**src/rtl/alu_pkg.sv**
```systemverilog
// -----------------------------------------------------------------------------
// alu_pkg
//   Shared types for the iterative TinyRV1 execute-stage ALU.
//   alu_op_t         : 2-bit operation select (ADD, EQ, SUB, MUL)
//   iter_alu_state_t : control FSM states (IDLE, CALC, DONE)
// -----------------------------------------------------------------------------
package alu_pkg;

  typedef enum logic [1:0] {
    ALU_ADD = 2'd0,
    ALU_EQ  = 2'd1,
    ALU_SUB = 2'd2,
    ALU_MUL = 2'd3
  } alu_op_t;

  typedef enum logic [1:0] {
    IDLE = 2'd0,
    CALC = 2'd1,
    DONE = 2'd2
  } iter_alu_state_t;

endpackage

```
**src/rtl/iter_alu_mul_step.sv**
```systemverilog
// -----------------------------------------------------------------------------
// iter_alu_mul_step
//   One combinational step of the shift-add multiplier.
//   Ports:
//     acc_i, a_i, b_i : current accumulator, shifted multiplicand, shifted multiplier
//     acc_o, a_o, b_o : values after this step (add if b[0], then a<<1, b>>1)
// -----------------------------------------------------------------------------
module iter_alu_mul_step #(
  parameter int nbits = 32
) (
  input  logic [nbits-1:0] acc_i,
  input  logic [nbits-1:0] a_i,
  input  logic [nbits-1:0] b_i,
  output logic [nbits-1:0] acc_o,
  output logic [nbits-1:0] a_o,
  output logic [nbits-1:0] b_o
);

  // Conditional add of the multiplicand, then advance both shift registers.
  always_comb begin
    acc_o = b_i[0] ? (acc_i + a_i) : acc_i;
    a_o   = a_i << 1;
    b_o   = b_i >> 1;
  end

endmodule

```
**src/rtl/iter_alu.sv**
```systemverilog
// -----------------------------------------------------------------------------
// iter_alu
//   Multi-cycle ALU with val/rdy handshakes on both request and result side.
//   ADD/EQ/SUB complete in one cycle; MUL iterates a shift-add step in CALC.
//   Ports:
//     clk, rst_n      : clock, asynchronous active-low reset
//     in_val, in_rdy  : request handshake (accepted only in IDLE)
//     op, in0, in1    : operation and operands
//     out_val, out_rdy: result handshake (result held in DONE until taken)
//     out             : result, modulo 2^nbits
//   Build option:
//     ITER_ALU_MUL_EARLY_EXIT_EN : leave CALC as soon as the remaining
//     multiplier bits are all zero. Results are unchanged, only latency.
// -----------------------------------------------------------------------------
module iter_alu
  import alu_pkg::*;
#(
  parameter int nbits = 32
) (
  input  logic             clk,
  input  logic             rst_n,
  input  logic             in_val,
  output logic             in_rdy,
  input  logic [1:0]       op,
  input  logic [nbits-1:0] in0,
  input  logic [nbits-1:0] in1,
  output logic             out_val,
  input  logic             out_rdy,
  output logic [nbits-1:0] out
);

  localparam int CW = $clog2(nbits + 1);
  localparam logic [CW-1:0] CntInit = CW'(nbits);
  localparam logic [CW-1:0] CntOne  = CW'(1);

  iter_alu_state_t state_q, state_d;
  logic [nbits-1:0] acc_q, acc_d;
  logic [nbits-1:0] a_q, a_d;
  logic [nbits-1:0] b_q, b_d;
  logic [CW-1:0]    cnt_q, cnt_d;
  logic [nbits-1:0] out_q, out_d;

  alu_op_t          opSel;
  logic             isSub;
  logic [nbits-1:0] addB;
  logic [nbits-1:0] addSum;
  logic             eqBit;
  logic [nbits-1:0] singleRes;
  logic [nbits-1:0] accNext, aNext, bNext;
  logic             mulFinish;

  assign opSel = alu_op_t'(op);

  // Single shared adder: SUB is formed as in0 + ~in1 + 1.
  always_comb begin
    isSub  = (opSel == ALU_SUB);
    addB   = isSub ? ~in1 : in1;
    addSum = in0 + addB + {{(nbits-1){1'b0}}, isSub};
    eqBit  = (in0 == in1);
  end

  // Result of the single-cycle operations, registered on acceptance.
  always_comb begin
    singleRes = addSum;
    if (opSel == ALU_EQ) begin
      singleRes = {{(nbits-1){1'b0}}, eqBit};
    end
  end

  iter_alu_mul_step #(.nbits(nbits)) uMulStep (
    .acc_i (acc_q),
    .a_i   (a_q),
    .b_i   (b_q),
    .acc_o (accNext),
    .a_o   (aNext),
    .b_o   (bNext)
  );

  // CALC ends on the last counted step, or early once no multiplier bits remain.
  always_comb begin
`ifdef ITER_ALU_MUL_EARLY_EXIT_EN
    mulFinish = (cnt_q == CntOne) || (bNext == '0);
`else
    mulFinish = (cnt_q == CntOne);
`endif
  end

  // Next-state and handshake outputs; all defaults hold current state.
  always_comb begin
    state_d = state_q;
    acc_d   = acc_q;
    a_d     = a_q;
    b_d     = b_q;
    cnt_d   = cnt_q;
    out_d   = out_q;
    in_rdy  = 1'b0;
    out_val = 1'b0;
    unique case (state_q)
      IDLE: begin
        in_rdy = 1'b1;
        if (in_val) begin
          if (opSel == ALU_MUL) begin
            acc_d   = '0;
            a_d     = in0;
            b_d     = in1;
            cnt_d   = CntInit;
            state_d = CALC;
          end else begin
            out_d   = singleRes;
            state_d = DONE;
          end
        end
      end
      CALC: begin
        acc_d = accNext;
        a_d   = aNext;
        b_d   = bNext;
        cnt_d = cnt_q - CntOne;
        if (mulFinish) begin
          out_d   = accNext;
          state_d = DONE;
        end
      end
      DONE: begin
        out_val = 1'b1;
        if (out_rdy) begin
          state_d = IDLE;
        end
      end
      default: begin
        state_d = IDLE;
      end
    endcase
  end

  // State registers; reset discards any in-flight operation.
  always_ff @(posedge clk or negedge rst_n) begin
    if (!rst_n) begin
      state_q <= IDLE;
      acc_q   <= '0;
      a_q     <= '0;
      b_q     <= '0;
      cnt_q   <= '0;
      out_q   <= '0;
    end else begin
      state_q <= state_d;
      acc_q   <= acc_d;
      a_q     <= a_d;
      b_q     <= b_d;
      cnt_q   <= cnt_d;
      out_q   <= out_d;
    end
  end

  assign out = out_q;

endmodule

```
**config.mk**
```make
export PLATFORM = ihp-sg13g2
export DESIGN_NAME = iter_alu
export DESIGN_NICKNAME = d
export VERILOG_FILES = /design/src/rtl/alu_pkg.sv /design/src/rtl/iter_alu_mul_step.sv /design/src/rtl/iter_alu.sv
export SDC_FILE = /design/constraint.sdc
export NUM_CORES = 1
export LEC_CHECK = 0
export BUFFER_PORTS_ARGS = -buffer_cell sg13g2_buf_2
export CAP_MARGIN = 10
export CORE_ASPECT_RATIO = 1.1
export CORE_UTILIZATION = 62
export CTS_CLUSTER_DIAMETER = 40
export DETAILED_ROUTE_END_ITERATION = 8
export PLACE_DENSITY = 0.83
export SLEW_MARGIN = 15
export SYNTH_ARGS = -nofsm -noshare
export SYNTH_HDL_FRONTEND = slang
export SYNTH_SLANG_ARGS = --single-unit
export TNS_END_PERCENT = 10
```
**constraint.sdc**
```tcl
create_clock -name clk -period 3.4 [get_ports clk]
set_clock_uncertainty 0.05 [all_clocks]
set_input_delay 0.34 -clock clk [delete_from_list [all_inputs] [get_ports clk]]
set_output_delay 0.34 -clock clk [all_outputs]
set_load 0.01 [all_outputs]
```
## Word-level counts from Yosys, hierarchy flattened

Cells that the tools add are included.

- Flip-flop bits (word level): 136
- Input bits: 70
- Output and inout port bits: 34
- Word-level logic and storage cells: 54

- Add/subtract/negate cells: 4
- Equality and inequality tests: 12
- Multiplexer cells: 26
- Bitwise operators: 1
- Reduce and logical (&&, ||, !) cells: 5

Operators with widths:

| operator | number |
|---|---|
| $mux 32 | 12 |
| $pmux 32 s2 | 4 |
| $add 32x32->32 | 2 |
| $add 32x1->32 | 1 |
| $eq 32x32->1 | 1 |
| $not 32->32 | 1 |
| $mux 6 | 2 |
| $pmux 6 s2 | 1 |
| $ne 2x2->1 const B | 5 |
| $mux 2 | 4 |
| $eq 2x2->1 const B | 3 |
| $eq 6x1->1 const B | 1 |
| $pmux 2 s3 | 1 |
| $reduce_and 3->1 | 2 |
| $sub 6x1->6 const B | 1 |
| $eq 2x1->1 const B | 2 |
| $reduce_and 4->1 | 1 |
| $logic_not 2->1 | 1 |
| $mux 1 | 2 |
| $reduce_bool 2->1 | 1 |

## Depth between registers and ports, before layout

Gate-level depths: netlist of the first run.

- Depth after elaboration: 8
- Gate-level depth with buffers: 21
- Mapped depth without buffers: 17

## Hierarchy

Synthesis of the first run repeated with hierarchy kept, for this count alone.

- Cell total of the unflattened synthesis: 1627
- Area, all modules: 21346.5 um^2

Modules (own cells, without submodules):

| module | times used | cells each | area each (um^2) | sequential area each (um^2) |
|---|---|---|---|---|
| iter_alu | 1 | 1189 | 17222.5 | 6662.5 |
| iter_alu_mul_step | 1 | 438 | 4123.9 | 0.0 |

## Worst setup path before layout of the first run

OpenSTA, ideal clock, no wires.

- Kind: input-to-reg
- Start point: input port op[0]
- End point: register out_q[30] (netlist: out[30])
- Library setup time: 127 ps
- Arrival: 2720 ps
- Required time: 3223 ps
- Slack: 503 ps
- Stages: 20
- Buffers on the path: 3
- Cells stage by stage: nand2b_2 buf_8 buf_4 nor2_2 a22oi_1 a221oi_1 buf_4 nand3_1 o21ai_1 o21ai_1 a221oi_1 nand4_1 and4_1 a221oi_1 nand4_1 nand4_1 a22oi_1 and4_1 nor3_2 a21oi_2

- Cells in the longest elaborated chain, start to end: 8
- Elaborated cells between the ends (all ways): 12
- Those cells by class: add/sub (2); eq/ne (4); mux (5); reduce/logical (1)

Ends and longest elaborated chain:

| element | line | source |
|---|---|---|
| start: declaration | iter_alu.sv:24 | `input logic [1:0] op,` |
| $eq 2x2->1 | iter_alu.sv:56 | `isSub = (opSel == ALU_SUB);` |
| $mux 32 | iter_alu.sv:57 | `addB = isSub ? ~in1 : in1;` |
| $add 32x32->32 | iter_alu.sv:58 | `addSum = in0 + addB + {{(nbits-1){1'b0}}, isSub};` |
| $add 32x1->32 | iter_alu.sv:58 |  |
| $mux 32 | iter_alu.sv:65 | `if (opSel == ALU_EQ) begin` |
| $mux 32 | iter_alu.sv:102 | `if (opSel == ALU_MUL) begin` |
| $mux 32 | iter_alu.sv:101 | `if (in_val) begin` |
| $pmux 32 s2 | iter_alu.sv:98 | `unique case (state_q)` |
| end signal: assignment | iter_alu.sv:151 | `out_q <= out_d;` |
| end: declaration | iter_alu.sv:41 | `logic [nbits-1:0] out_q, out_d;` |

Several ways; a longest one is shown, not always the timed one. The select of a mux whose other input is x is not followed.
A chain may end at the register's enable or synchronous reset.

## Worst setup path in the final report of the first run

Same ends and word-level chain as after synthesis.

==> results of run 1 <==
power by group:
group          switching, mW  internal [mW]
Clock                  0.599           1.40
Combinational           1.67           1.20
Sequential             0.391           3.12
state kept, by name, summed over array words and instances (netlist names):
name / flops
cnt_q: 6
a_q: 32
state_q: 2
acc_q: 32
out: 32
b_q: 32
through the flow:
step           cells  hold slack, ns  setup TNS, ns
2_1_floorplan   1492           0.218              0
3_3_place_gp    1582           0.228              0
3_5_place_dp    1582           0.243        -0.0783
4_1_cts         1639          0.0908              0
5_1_grt         1639           0.102              0
6_report        1639           0.110              0
area by class of cell:
type / instances / share of cell area
Clock inverter: 8 / 0.00197
Clock buffer: 49 / 0.0680
Multi-Input combinational cell: 1110 / 0.518
Inverter: 104 / 0.0256
Timing Repair Buffer: 232 / 0.0850
Sequential cell: 136 / 0.301
worst min path at each step:
| stage | startpoint | endpoint | slack, ns | cells after the start |
|---|---|---|---|---|
| finish | in1[31] | b_q[31]$_DFFE_PN0P_ | 0.11 | 3 |
| global route | out_rdy | state_q[1]$_DFFE_PN0P_ | 0.10 | 3 |
| CTS | in1[31] | b_q[31]$_DFFE_PN0P_ | 0.09 | 3 |
| detailed placement | out[0]$_DFFE_PN0P_ | out[0]$_DFFE_PN0P_ | 0.24 | 2 |
| global placement | cnt_q[3]$_DFFE_PN0P_ | cnt_q[3]$_DFFE_PN0P_ | 0.23 | 1 |
| floorplan | cnt_q[3]$_DFFE_PN0P_ | cnt_q[3]$_DFFE_PN0P_ | 0.22 | 1 |
placed cells by master, fill, tap and decap left out, types with 56 or more instances in the layout:
cell	instances
xor2_1	56
nor2_1	168
a22oi_1	60
o21ai_1	132
inv_1	112
a21oi_1	114
buf_2	108
buf_1	124
xnor2_1	135
dfrbpq_1	136
nand2_1	91
kinds of logic (layout without fill, tap and decap cells):
| logic type | after synthesis | in the layout | synth area share |
|---|---|---|---|
| compound gates | 409 | 409 | 0.212 |
| xor+xnor | 191 | 191 | 0.137 |
| buf+inv | 246 | 393 | 0.101 |
| flops | 136 | 136 | 0.330 |
| mux | 10 | 10 | 0.00900 |
| simple gates | 500 | 500 | 0.210 |
layer usage:
metal	share of wire	up-vias	global-route usage
Metal1	-	5460	-
Metal2	0.50	4926	0.300
Metal3	0.44	426	0.200
Metal4	0.057	2	0.00615
Metal5	0.00020	-	0
worst register-to-register path: stages, from the launching register on:
cell	delay (ns)
dfrbpq_1	0.19
buf_1	0.17
nor3_1	0.08
o21ai_1	0.12
nand3_1	0.13
a21o_1	0.15
a21o_1	0.14
nand3_1	0.06
and3_1	0.16
a221oi_1	0.10
nor3_1	0.34
a221oi_1	0.22
nor2_1	0.20
a221oi_1	0.13
or4_1	0.28
nand3b_1	0.12
o21ai_1	0.06
a21oi_1	0.09
o21ai_1	0.04
==> summary.md, run 1 <==
| Metric | Value |
|---|---|
| Crit Reg-Reg Startpoint | acc_q[13]$_DFFE_PN0P_ |
| CTS sink cnt | 136 |
| Synth Flop Type | dfrbpq_1 |
| Fmax | 312 MHz |
| Design area | 0.0221 mm^2 |
| Clock-pin transition on the worst setup and hold timing paths | 0.03 ns |
| Pin count of the biggest net entering global routing | 17 |
| DR DRC count | 0 |
| Worst IR drop on VDD | 4880 uV |
| Avg Inst Size Synth | 13.5 um^2 |
| Startpoint type of the worst setup path | primary input |
| Metal2 Routed Length | 21900 um |
| Die Ht | 224 um |
| Gr usage total | 0.124 |
| Synth unique cells | 37 |
| Core Region | 0.0317 mm^2 |
| Maximum buffer depth of the clock tree | 3 |
| PD cells | 379 mW/mm^2 |
| DRT iter0 DRCs | 808 |
| Cell family with most CP delay | simple AND/OR/NAND/NOR gates |
| Relative slew slack | 0.708 |
| Worst-skew pair later-pin latency | 0.37 ns |
| Pins over their fanout limit | 1 |
| DR WL Metal4 | 2520 um |
| Layout area overhead | 9.69% |
| Total power | 8.38 mW |
| Fin crit share | 0.943 |
| Critical path required time | 3.59 ns |
| Slew Viols, Final | 0 |
| Dpl ws | -0.0783 ns |
| Most frequent cell after synthesis | nor2_1 |
| Crit path cell chain | buf_2, nand2b_2, buf_1, xnor2_1, or2_1, nor4_1, or4_1, o21ai_1, o21ai_1, a221oi_1, nand4_1, and4_1, a221oi_1, nand4_1, nand4_1, a22oi_1, and4_1, nor3_2, a21oi_2 |
| Die area | 0.0464 mm^2 |
| Reg2Reg Capture Point | out[31]$_DFFE_PN0P_ |
| GPL Wtd Cong | 0.533 |
| Register area | 0.00666 mm^2 |
| Routed wl Metal3 | 19500 um |
| WP data arrival | 3.40 ns |
| Ratio of cells with drive above 1 in the final layout | 0.101 |
| Nets | 1703 |
| Status | finished with violations |
| WL/cell | 26.8 um |
| Number of global-route vias before repair | 10473 |
| FP Rows | 49 |
| First-pass GRT wire length | 68400 um |
| Starting Density | 0.636 |
| Port bufs | 103 |
| Die span in x | 207 um |
| Num ports | 104 |
| Final hold vios | 0 |
| Overflow after GRT | 0 |
| Crit path buffers/inverters | 2 |
| Root cell of the clock tree | buf_8 |
| FF-to-FF setup slack | 0.44 ns |
| Post-Synthesis Net Count | 1562 |
| Crit end category | register |
| Worst setup margin | 0.194 ns |
| DR vias/cell | 6.60 |
| ANT nets after route | 0 |
| Fill cell count | 1537 |
| Least-Margin Pin Slew | 0.731 ns |
| Vias | 10814 |
| Antenna violations before repair | 0 |
| Tmin final | 3.21 ns |
| Synth top area cells | dfrbpq_1 33%, xnor2_1 9.7%, nor2_1 6.0% |
| CP max-delay cell | a221oi_1 |
| Worst reg-to-reg path cell count | 18 |
| Yosys reg bits | 136 |
| TritonCTS clock tree | built |
| CP endpoint | out[30]$_DFFE_PN0P_ |
| Leak | 739 nW |
| Setup violations, final | 0 |
| Multi-input logic area | 0.0115 mm^2 |
| Well Taps | 0 |
| Cell taking the most area after synthesis | dfrbpq_1 |
| RSZ-0062 raised after global routing | false |
| H-tree Lvls | 5 |
| Cell mode on critical path | nand4_1 |
| Synth Cell Area | 0.0202 mm^2 |
| Antenna fix cells | 0 |
| Worst setup startpoint | op[0] |
| Sequential area share after synthesis | 0.330 |
| Top cells by count, synth | 168 x nor2_1, 136 x dfrbpq_1, 135 x xnor2_1 |
| Max-cap violations | 0 |
| Worst hold path class | primary input to register |
| Post-CTS Hold Fix Bufs | 0 |
| Iteration count of the initial detailed-routing pass | 5 |
| PostCTS Resize Cnt | 0 |
| Mapped Cells | 1492 |
| Crit path kind | primary input to register |
| Synth top area share | 0.330 |
| Wirelength, routed | 44000 um |
| Placed Area | 0.0206 mm^2 |
| Yosys warning total | 1 |
| Final core area utilization | 0.697 |
| Slowest stage delay, CP | 0.30 ns |
| Postcts setup bufs | 0 |
| Num CTS Buffers | 49 |
| Stages on worst setup path | 19 |
| Failing checks | fanout limit |
| HPWL reported at the end of detailed placement | 34700 um |
| Worst Path Max Fanout | 8 |
Power figures use the tool's default switching activity.
==> run 2, diff against run 1 <==
--- a/config.mk
+++ b/config.mk
@@ -5,13 +5,12 @@
 export SDC_FILE = /design/constraint.sdc
 export NUM_CORES = 1
 export LEC_CHECK = 0
-export BUFFER_PORTS_ARGS = -buffer_cell sg13g2_buf_2
-export CAP_MARGIN = 10
+export BUFFER_PORTS_ARGS = -buffer_cell sg13g2_buf_4
+export CAP_MARGIN = 20
 export CORE_ASPECT_RATIO = 1.1
-export CORE_UTILIZATION = 62
+export CORE_UTILIZATION = 23
 export CTS_CLUSTER_DIAMETER = 40
 export DETAILED_ROUTE_END_ITERATION = 8
-export PLACE_DENSITY = 0.83
 export SLEW_MARGIN = 15
 export SYNTH_ARGS = -nofsm -noshare
 export SYNTH_HDL_FRONTEND = slang
==> run 2 against run 1 <==
Clock power grew 42%. Highest routed layer unchanged. Final area grew 6.2%. Critical endpoint is now out[25]$_DFFE_PN0P_. Via count grew 1.9%. The flow still finishes with violations (fanout limit). Routed wire length grew 14%. Hold slack gained 0.095 ns. Global-route usage shrank 6.5 points. Worst setup slack gained 0.044 ns. Clock-buffer cell count is the same.
==> summary.md, run 2 (same netlist as run 1, synthesis figures left out) <==
| Metric | Value |
|---|---|
| Status | finished with violations |
| Failing checks | fanout limit |
| Die area | 0.110 mm^2 (+140%) |
| Startpoint type of the worst setup path | primary input |
| Metal2 usage in global routing | 0.153 (-0.147) |
| Overflow after GRT | 0 (unchanged) |
| Crit end category | register |
| Total power | 9.37 mW (+12%) |
| Commonest non-fill, non-tap cell in the layout | nor2_1 |
| Placed Area | 0.0212 mm^2 (+3.0%) |
| Die span in x | 317 um (+53%) |
| Pin count of the biggest net entering global routing | 17 (unchanged) |
| Antenna violations before repair | 0 (unchanged) |
| Least-Margin Pin Slew | 0.781 ns (+0.0502 ns) |
| WL/cell | 30.5 um (+14%) |
| Crit Reg-Reg Startpoint | acc_q[13]$_DFFE_PN0P_ |
| GPL Wtd Cong | 0.481 (-9.7%) |
| Design area | 0.0235 mm^2 (+6.2%) |
| Critical path required time | 3.52 ns (-0.07 ns) |
| Nets | 1710 (+0.41%) |
| GR peak layer | Metal2 |
| DR vias/cell | 6.69 (+1.4%) |
| Hold Crit Start | in1[31] |
| Well Taps | 0 (unchanged) |
| Final core area utilization | 0.273 (-0.425) |
| Worst-skew pair later-pin latency | 0.30 ns (-0.07 ns) |
| Post-CTS Hold Fix Bufs | 0 (unchanged) |
| Hold Path Sink | b_q[31]$_DFFE_PN0P_ |
| Leak | 4060 nW (+450%) |
| Most frequent cells in the layout | 168 x nor2_1, 136 x dfrbpq_1, 135 x xnor2_1 |
| Final hold vios | 0 (unchanged) |
| Crit path kind | primary input to register |
| Fill cell count | 5857 (+280%) |
| Worst reg-to-reg path cell count | 18 (unchanged) |
| Num CTS Buffers | 49 (unchanged) |
| Max-cap violations | 0 (unchanged) |
| Fin crit share | 0.930 (-0.0131) |
| Worst setup startpoint | op[1] |
| Worst hold path class | primary input to register |
| Worst IR drop on VDD | 6250 uV (+28%) |
| Metal4 Resource Use GR | 0.00610 (-0.0000520) |
| FP Rows | 81 (+65%) |
| Core Region | 0.0863 mm^2 (+170%) |
| Tmin final | 3.16 ns (-0.0444 ns) |
| Wirelength, routed | 50300 um (+14%) |
| Reg2Reg Capture Point | out[31]$_DFFE_PN0P_ |
| First-pass GRT wire length | 76400 um (+12%) |
| Slew Viols, Final | 0 (unchanged) |
| Worst Path Max Fanout | 5 (-3) |
| Multi-input logic area | 0.0115 mm^2 (about the same) |
| CTS sink cnt | 136 (unchanged) |
| Gr usage total | 0.0596 (-0.0648) |
| Non-Filler Instances | 1646 (+0.43%) |
| Port bufs | 103 (unchanged) |
| Antenna fix cells | 0 (unchanged) |
| Num ports | 104 (unchanged) |
| Root cell of the clock tree | buf_16 |
| Pins over their fanout limit | 1 (unchanged) |
| Metal3 GRT Util | 0.0866 (-0.114) |
| Setup violations, final | 0 (unchanged) |
| Register area | 0.00666 mm^2 (unchanged) |
| Placed cells | 1585 (+0.19%) |
| Clock-pin transition on the worst setup and hold timing paths | 0.02 ns (about the same) |
| DR DRC count | 0 (unchanged) |
| Maximum buffer depth of the clock tree | 3 (unchanged) |
| Relative slew slack | 0.688 (-0.0200) |
| Number of global-route vias before repair | 10760 (+2.7%) |
| Fmax | 316 MHz (+1.4%) |
| TritonCTS clock tree | built |
| Starting Density | 0.234 (-0.402) |
| H-tree Lvls | 5 (unchanged) |
| PD cells | 398 mW/mm^2 (+5.2%) |
| WP data arrival | 3.28 ns (-0.12 ns) |
| HPWL reported at the end of detailed placement | 40700 um (+17%) |
| DRT iter0 DRCs | 879 (+8.8%) |
| Hold Path Stages | 3 (unchanged) |
| Ratio of cells with drive above 1 in the final layout | 0.104 (+0.00261) |
| Layout area overhead | 16.5% |
| Vias | 11017 (+1.9%) |
| Iteration count of the initial detailed-routing pass | 5 (unchanged) |
| Hold_ws | 0.205 ns (+0.0948 ns) |
| FF-to-FF setup slack | 0.52 ns (+0.08 ns) |
| Die Ht | 346 um (+54%) |
| ANT nets after route | 0 (unchanged) |
[run 2: cell types whose count changed in the layout (fill, tap and decap cells not counted)]
cell    change
buf_4     +104
buf_2     -102
buf_16     +33
nor4_1      -1
nor4_2      +1
buf_8      -31
buf_1       +3
[run 2: layout make-up]
type	instances	area share
Multi-Input combinational cell	1110	0.488
Sequential cell	136	0.283
Timing Repair Buffer	239	0.108
Clock buffer	49	0.0945
Inverter	104	0.0241
Clock inverter	8	0.00185
[run 2: worst max path at each step]
stage	endpoint	slack (ns)	cells past startpoint
CTS	out[31]$_DFFE_PN0P_	0.27	21
global placement	out[31]$_DFFE_PN0P_	0.07	21
detailed placement	out[30]$_DFFE_PN0P_	-0.03	20
global route	out[31]$_DFFE_PN0P_	-0.007	22
finish	out[25]$_DFFE_PN0P_	0.24	21
floorplan	out[30]$_DFFE_PN0P_	0.50	20
[run 2: worst max-delay path, stage by stage]
cell	delay [ns]
buf_4	0.08
nor2b_2	0.17
buf_2	0.15
nand3_1	0.09
and3_1	0.12
nor4_1	0.15
or4_1	0.19
buf_1	0.14
o21ai_1	0.15
o21ai_1	0.26
a22oi_1	0.15
nor4_2	0.24
o21ai_1	0.21
buf_1	0.11
nor3_1	0.13
nor2_1	0.06
nor2_1	0.09
a221oi_1	0.06
xor2_1	0.13
a21oi_1	0.16
a21oi_1	0.09
[run 2: stage by stage]
stage	worst slack [ns]	TNS (ns)
4_1_cts	0.274	0
5_1_grt	-0.00701	-0.00701
6_report	0.238	0
2_1_floorplan	0.503	0
3_3_place_gp	0.0655	0
3_5_place_dp	-0.0272	-0.0464
[run 2: power breakdown]
part / internal (mW) / switching [mW] / total [mW]
Combinational: 1.31 / 1.69 / 3.00
Sequential: 3.12 / 0.408 / 3.53
Clock: 2.09 / 0.740 / 2.83
Total: 6.52 / 2.84 / 9.37
[run 2: per-layer routing]
layer	part of all wire	wire, um
Metal5	0.00030	15
Metal4	0.064	3230
Metal3	0.41	20700
Metal2	0.52	26300
[run 2: repair_timing]
| action | CTS | global route |
|---|---|---|
| setup buffers | 0 | 4 |
| gates resized for setup | 0 | 1 |
| endpoints found under the setup margin | 0 | 3 |
==> run 3, diff against run 2 <==
--- a/config.mk
+++ b/config.mk
@@ -11,6 +11,7 @@
 export CORE_UTILIZATION = 23
 export CTS_CLUSTER_DIAMETER = 40
 export DETAILED_ROUTE_END_ITERATION = 8
+export PLACE_DENSITY_LB_ADDON = 0.12
 export SLEW_MARGIN = 15
 export SYNTH_ARGS = -nofsm -noshare
 export SYNTH_HDL_FRONTEND = slang
==> run 3 against run 2 <==
The run still ends with fanout limit unresolved. Die area stayed put. Global-route usage is 0.69 points higher. Power is 0.74% higher. Clock power hardly changed. Core utilization is 0.095 points higher. Largest power group unchanged. Largest cell class unchanged. Sequential share of layout area is 0.098 points lower. Maximum frequency is 0.52% higher.
==> summary.md, run 3 (same netlist as run 1, synthesis figures left out) <==
| Metric | Value |
|---|---|
| Fin crit share | 0.925 (-0.00479) |
| Nets | 1720 (+0.58%) |
| Worst hold path class | primary input to register |
| First-pass GRT wire length | 82600 um (+8.1%) |
| Post-CTS Hold Fix Bufs | 0 (unchanged) |
| Well Taps | 0 (unchanged) |
| Pins over their fanout limit | 1 (unchanged) |
| Pin count of the biggest net entering global routing | 17 (unchanged) |
| Maximum buffer depth of the clock tree | 3 (unchanged) |
| Crit path cell chain | buf_4, nor2b_2, buf_8, buf_2, xnor2_1, nor2_1, nor2b_2, nand3_1, o21ai_1, o21ai_1, a221oi_1, nand4_1, and4_1, a221oi_1, buf_2, nand4_1, nand4_1, a22oi_1, and4_1, nor3_2, a21oi_2 |
| Failing checks | fanout limit |
| Commonest non-fill, non-tap cell in the layout | nor2_1 |
| Slowest stage delay, CP | 0.30 ns (+0.04 ns) |
| Gr usage total | 0.0665 (+0.00690) |
| Relative slew slack | 0.591 (-0.0972) |
| Vias | 10580 (-4.0%) |
| Hold Path Stages | 3 (unchanged) |
| GPL Wtd Cong | 0.485 (+0.71%) |
| Dpl ws | -0.0459 ns (-0.0188 ns) |
| Leak | 4030 nW (-0.93%) |
| FF-to-FF setup slack | 0.40 ns (-0.12 ns) |
| Iteration count of the initial detailed-routing pass | 4 (-1) |
| DRT iter0 DRCs | 489 (-44%) |
| Most frequent cells in the layout | 168 x nor2_1, 136 x dfrbpq_1, 135 x xnor2_1 |
| Die Ht | 346 um (unchanged) |
| WL/cell | 33.4 um (+9.3%) |
| Wirelength, routed | 55300 um (+10%) |
| Crit path kind | primary input to register |
| Num ports | 104 (unchanged) |
| Worst IR drop on VDD | 4660 uV (-25%) |
| Placed Area | 0.0213 mm^2 (+0.37%) |
| Slew Viols, Final | 0 (unchanged) |
| DR vias/cell | 6.39 (-4.5%) |
| PD cells | 400 mW/mm^2 (+0.40%) |
| Hold_ws | 0.181 ns (-0.0239 ns) |
| Status | finished with violations |
| Design area | 0.0236 mm^2 (+0.35%) |
| H-tree Lvls | 5 (unchanged) |
| Die span in x | 317 um (unchanged) |
| Max-cap violations | 0 (unchanged) |
| Root cell of the clock tree | buf_16 |
| HPWL reported at the end of detailed placement | 44700 um (+9.9%) |
| CTS sink cnt | 136 (unchanged) |
| ANT nets after route | 0 (unchanged) |
| WP data arrival | 3.27 ns (about the same) |
| Ratio of cells with drive above 1 in the final layout | 0.106 (+0.00179) |
| Tmin final | 3.15 ns (-0.0163 ns) |
| DR DRC count | 0 (unchanged) |
| Final hold vios | 0 (unchanged) |
| Crit Reg-Reg Startpoint | a_q[0]$_DFFE_PN0P_ |
| Fmax | 318 MHz (+0.52%) |
| Setup violations, final | 0 (unchanged) |
| Clock-pin transition on the worst setup and hold timing paths | 0.02 ns (about the same) |
| Worst-skew pair later-pin latency | 0.30 ns (about the same) |
| Core Region | 0.0863 mm^2 (unchanged) |
| Reg2Reg Capture Point | out[30]$_DFFE_PN0P_ |
| Worst Path Max Fanout | 7 (+2) |
| RSZ-0062 raised after global routing | false |
| Antenna fix cells | 0 (unchanged) |
| Worst reg-to-reg path cell count | 17 (-1) |
| Startpoint type of the worst setup path | primary input |
| Starting Density | 0.234 (unchanged) |
| FP Rows | 81 (unchanged) |
| Num CTS Buffers | 49 (unchanged) |
| Hold Path Sink | b_q[31]$_DFFE_PN0P_ |
| Least-Margin Pin Slew | 1.02 ns (+0.244 ns) |
| Critical path required time | 3.53 ns (about the same) |
| CP max-delay cell | a221oi_1 |
| Worst setup margin | 0.254 ns (+0.0163 ns) |
| Overflow after GRT | 0 (unchanged) |
| Die area | 0.110 mm^2 (unchanged) |
| TritonCTS clock tree | built |
| Crit path buffers/inverters | 4 (unchanged) |
| Layout area overhead | 16.9% |
| Number of global-route vias before repair | 11222 (+4.3%) |
| Cell mode on critical path | nand4_1 |
| Port bufs | 103 (unchanged) |
| Stages on worst setup path | 21 (unchanged) |
| Final core area utilization | 0.273 (+0.000947) |
| Hold Crit Start | in1[31] |
| Antenna violations before repair | 1 (+1) |
| Cell family with most CP delay | simple AND/OR/NAND/NOR gates |
| Crit end category | register |
[run 3: area by class of cell]
cell class,instances,area (um^2)
repair buffers,249,2620
multi-input cells,1110,11500
fillers,6021,62700
clock buffers,49,2220
flip-flops and latches,136,6660
inverters,104,566
clock inverters,8,43.5
[run 3: what timing repair did]
action,in CTS,in global routing
gates resized for setup,0,1
setup endpoints to repair,0,3
setup buffers,0,4
[run 3: through the flow]
step	power, mW	TNS, ns	cells
2_1_floorplan	5.57	0	1492
3_3_place_gp	6.63	-0.00276	1595
3_5_place_dp	6.63	-0.105	1595
4_1_cts	9.53	0	1652
5_1_grt	10.0	0	1656
6_report	9.44	0	1656
[run 3: tightest hold or removal path, cell delays in order]
cell and delay (ns):
buf_4 0.06, a22oi_1 0.06, inv_1 0.03
[run 3: how the worst max path moves through the flow]
stage | slack, ns | from | end
2_1_floorplan | 0.50 | op[0] | out[30]$_DFFE_PN0P_
3_3_place_gp | -0.003 | op[1] | out[30]$_DFFE_PN0P_
3_5_place_dp | -0.05 | op[0] | out[30]$_DFFE_PN0P_
4_1_cts | 0.29 | op[0] | out[31]$_DFFE_PN0P_
5_1_grt | 0.01 | a_q[0]$_DFFE_PN0P_ | out[30]$_DFFE_PN0P_
6_report | 0.25 | op[1] | out[30]$_DFFE_PN0P_
[run 3: per-layer routing]
| metal | vias to the layer above | wire length, um | GRT usage | part of all wire |
|---|---|---|---|---|
| Metal2 | 4920 | 27600 | 0.151 | 0.50 |
| Metal4 | 4 | 1130 | 0.00208 | 0.020 |
| Metal3 | 145 | 26600 | 0.116 | 0.48 |
| Metal5 | - | 32 | 0 | 0.00058 |
| Metal1 | 5511 | - | - | - |
[run 3: power by group]
| part | switching, mW | internal, mW |
|---|---|---|
| Clock | 0.761 | 2.09 |
| Combinational | 1.73 | 1.32 |
| Sequential | 0.401 | 3.12 |
| Total | 2.89 | 6.54 |
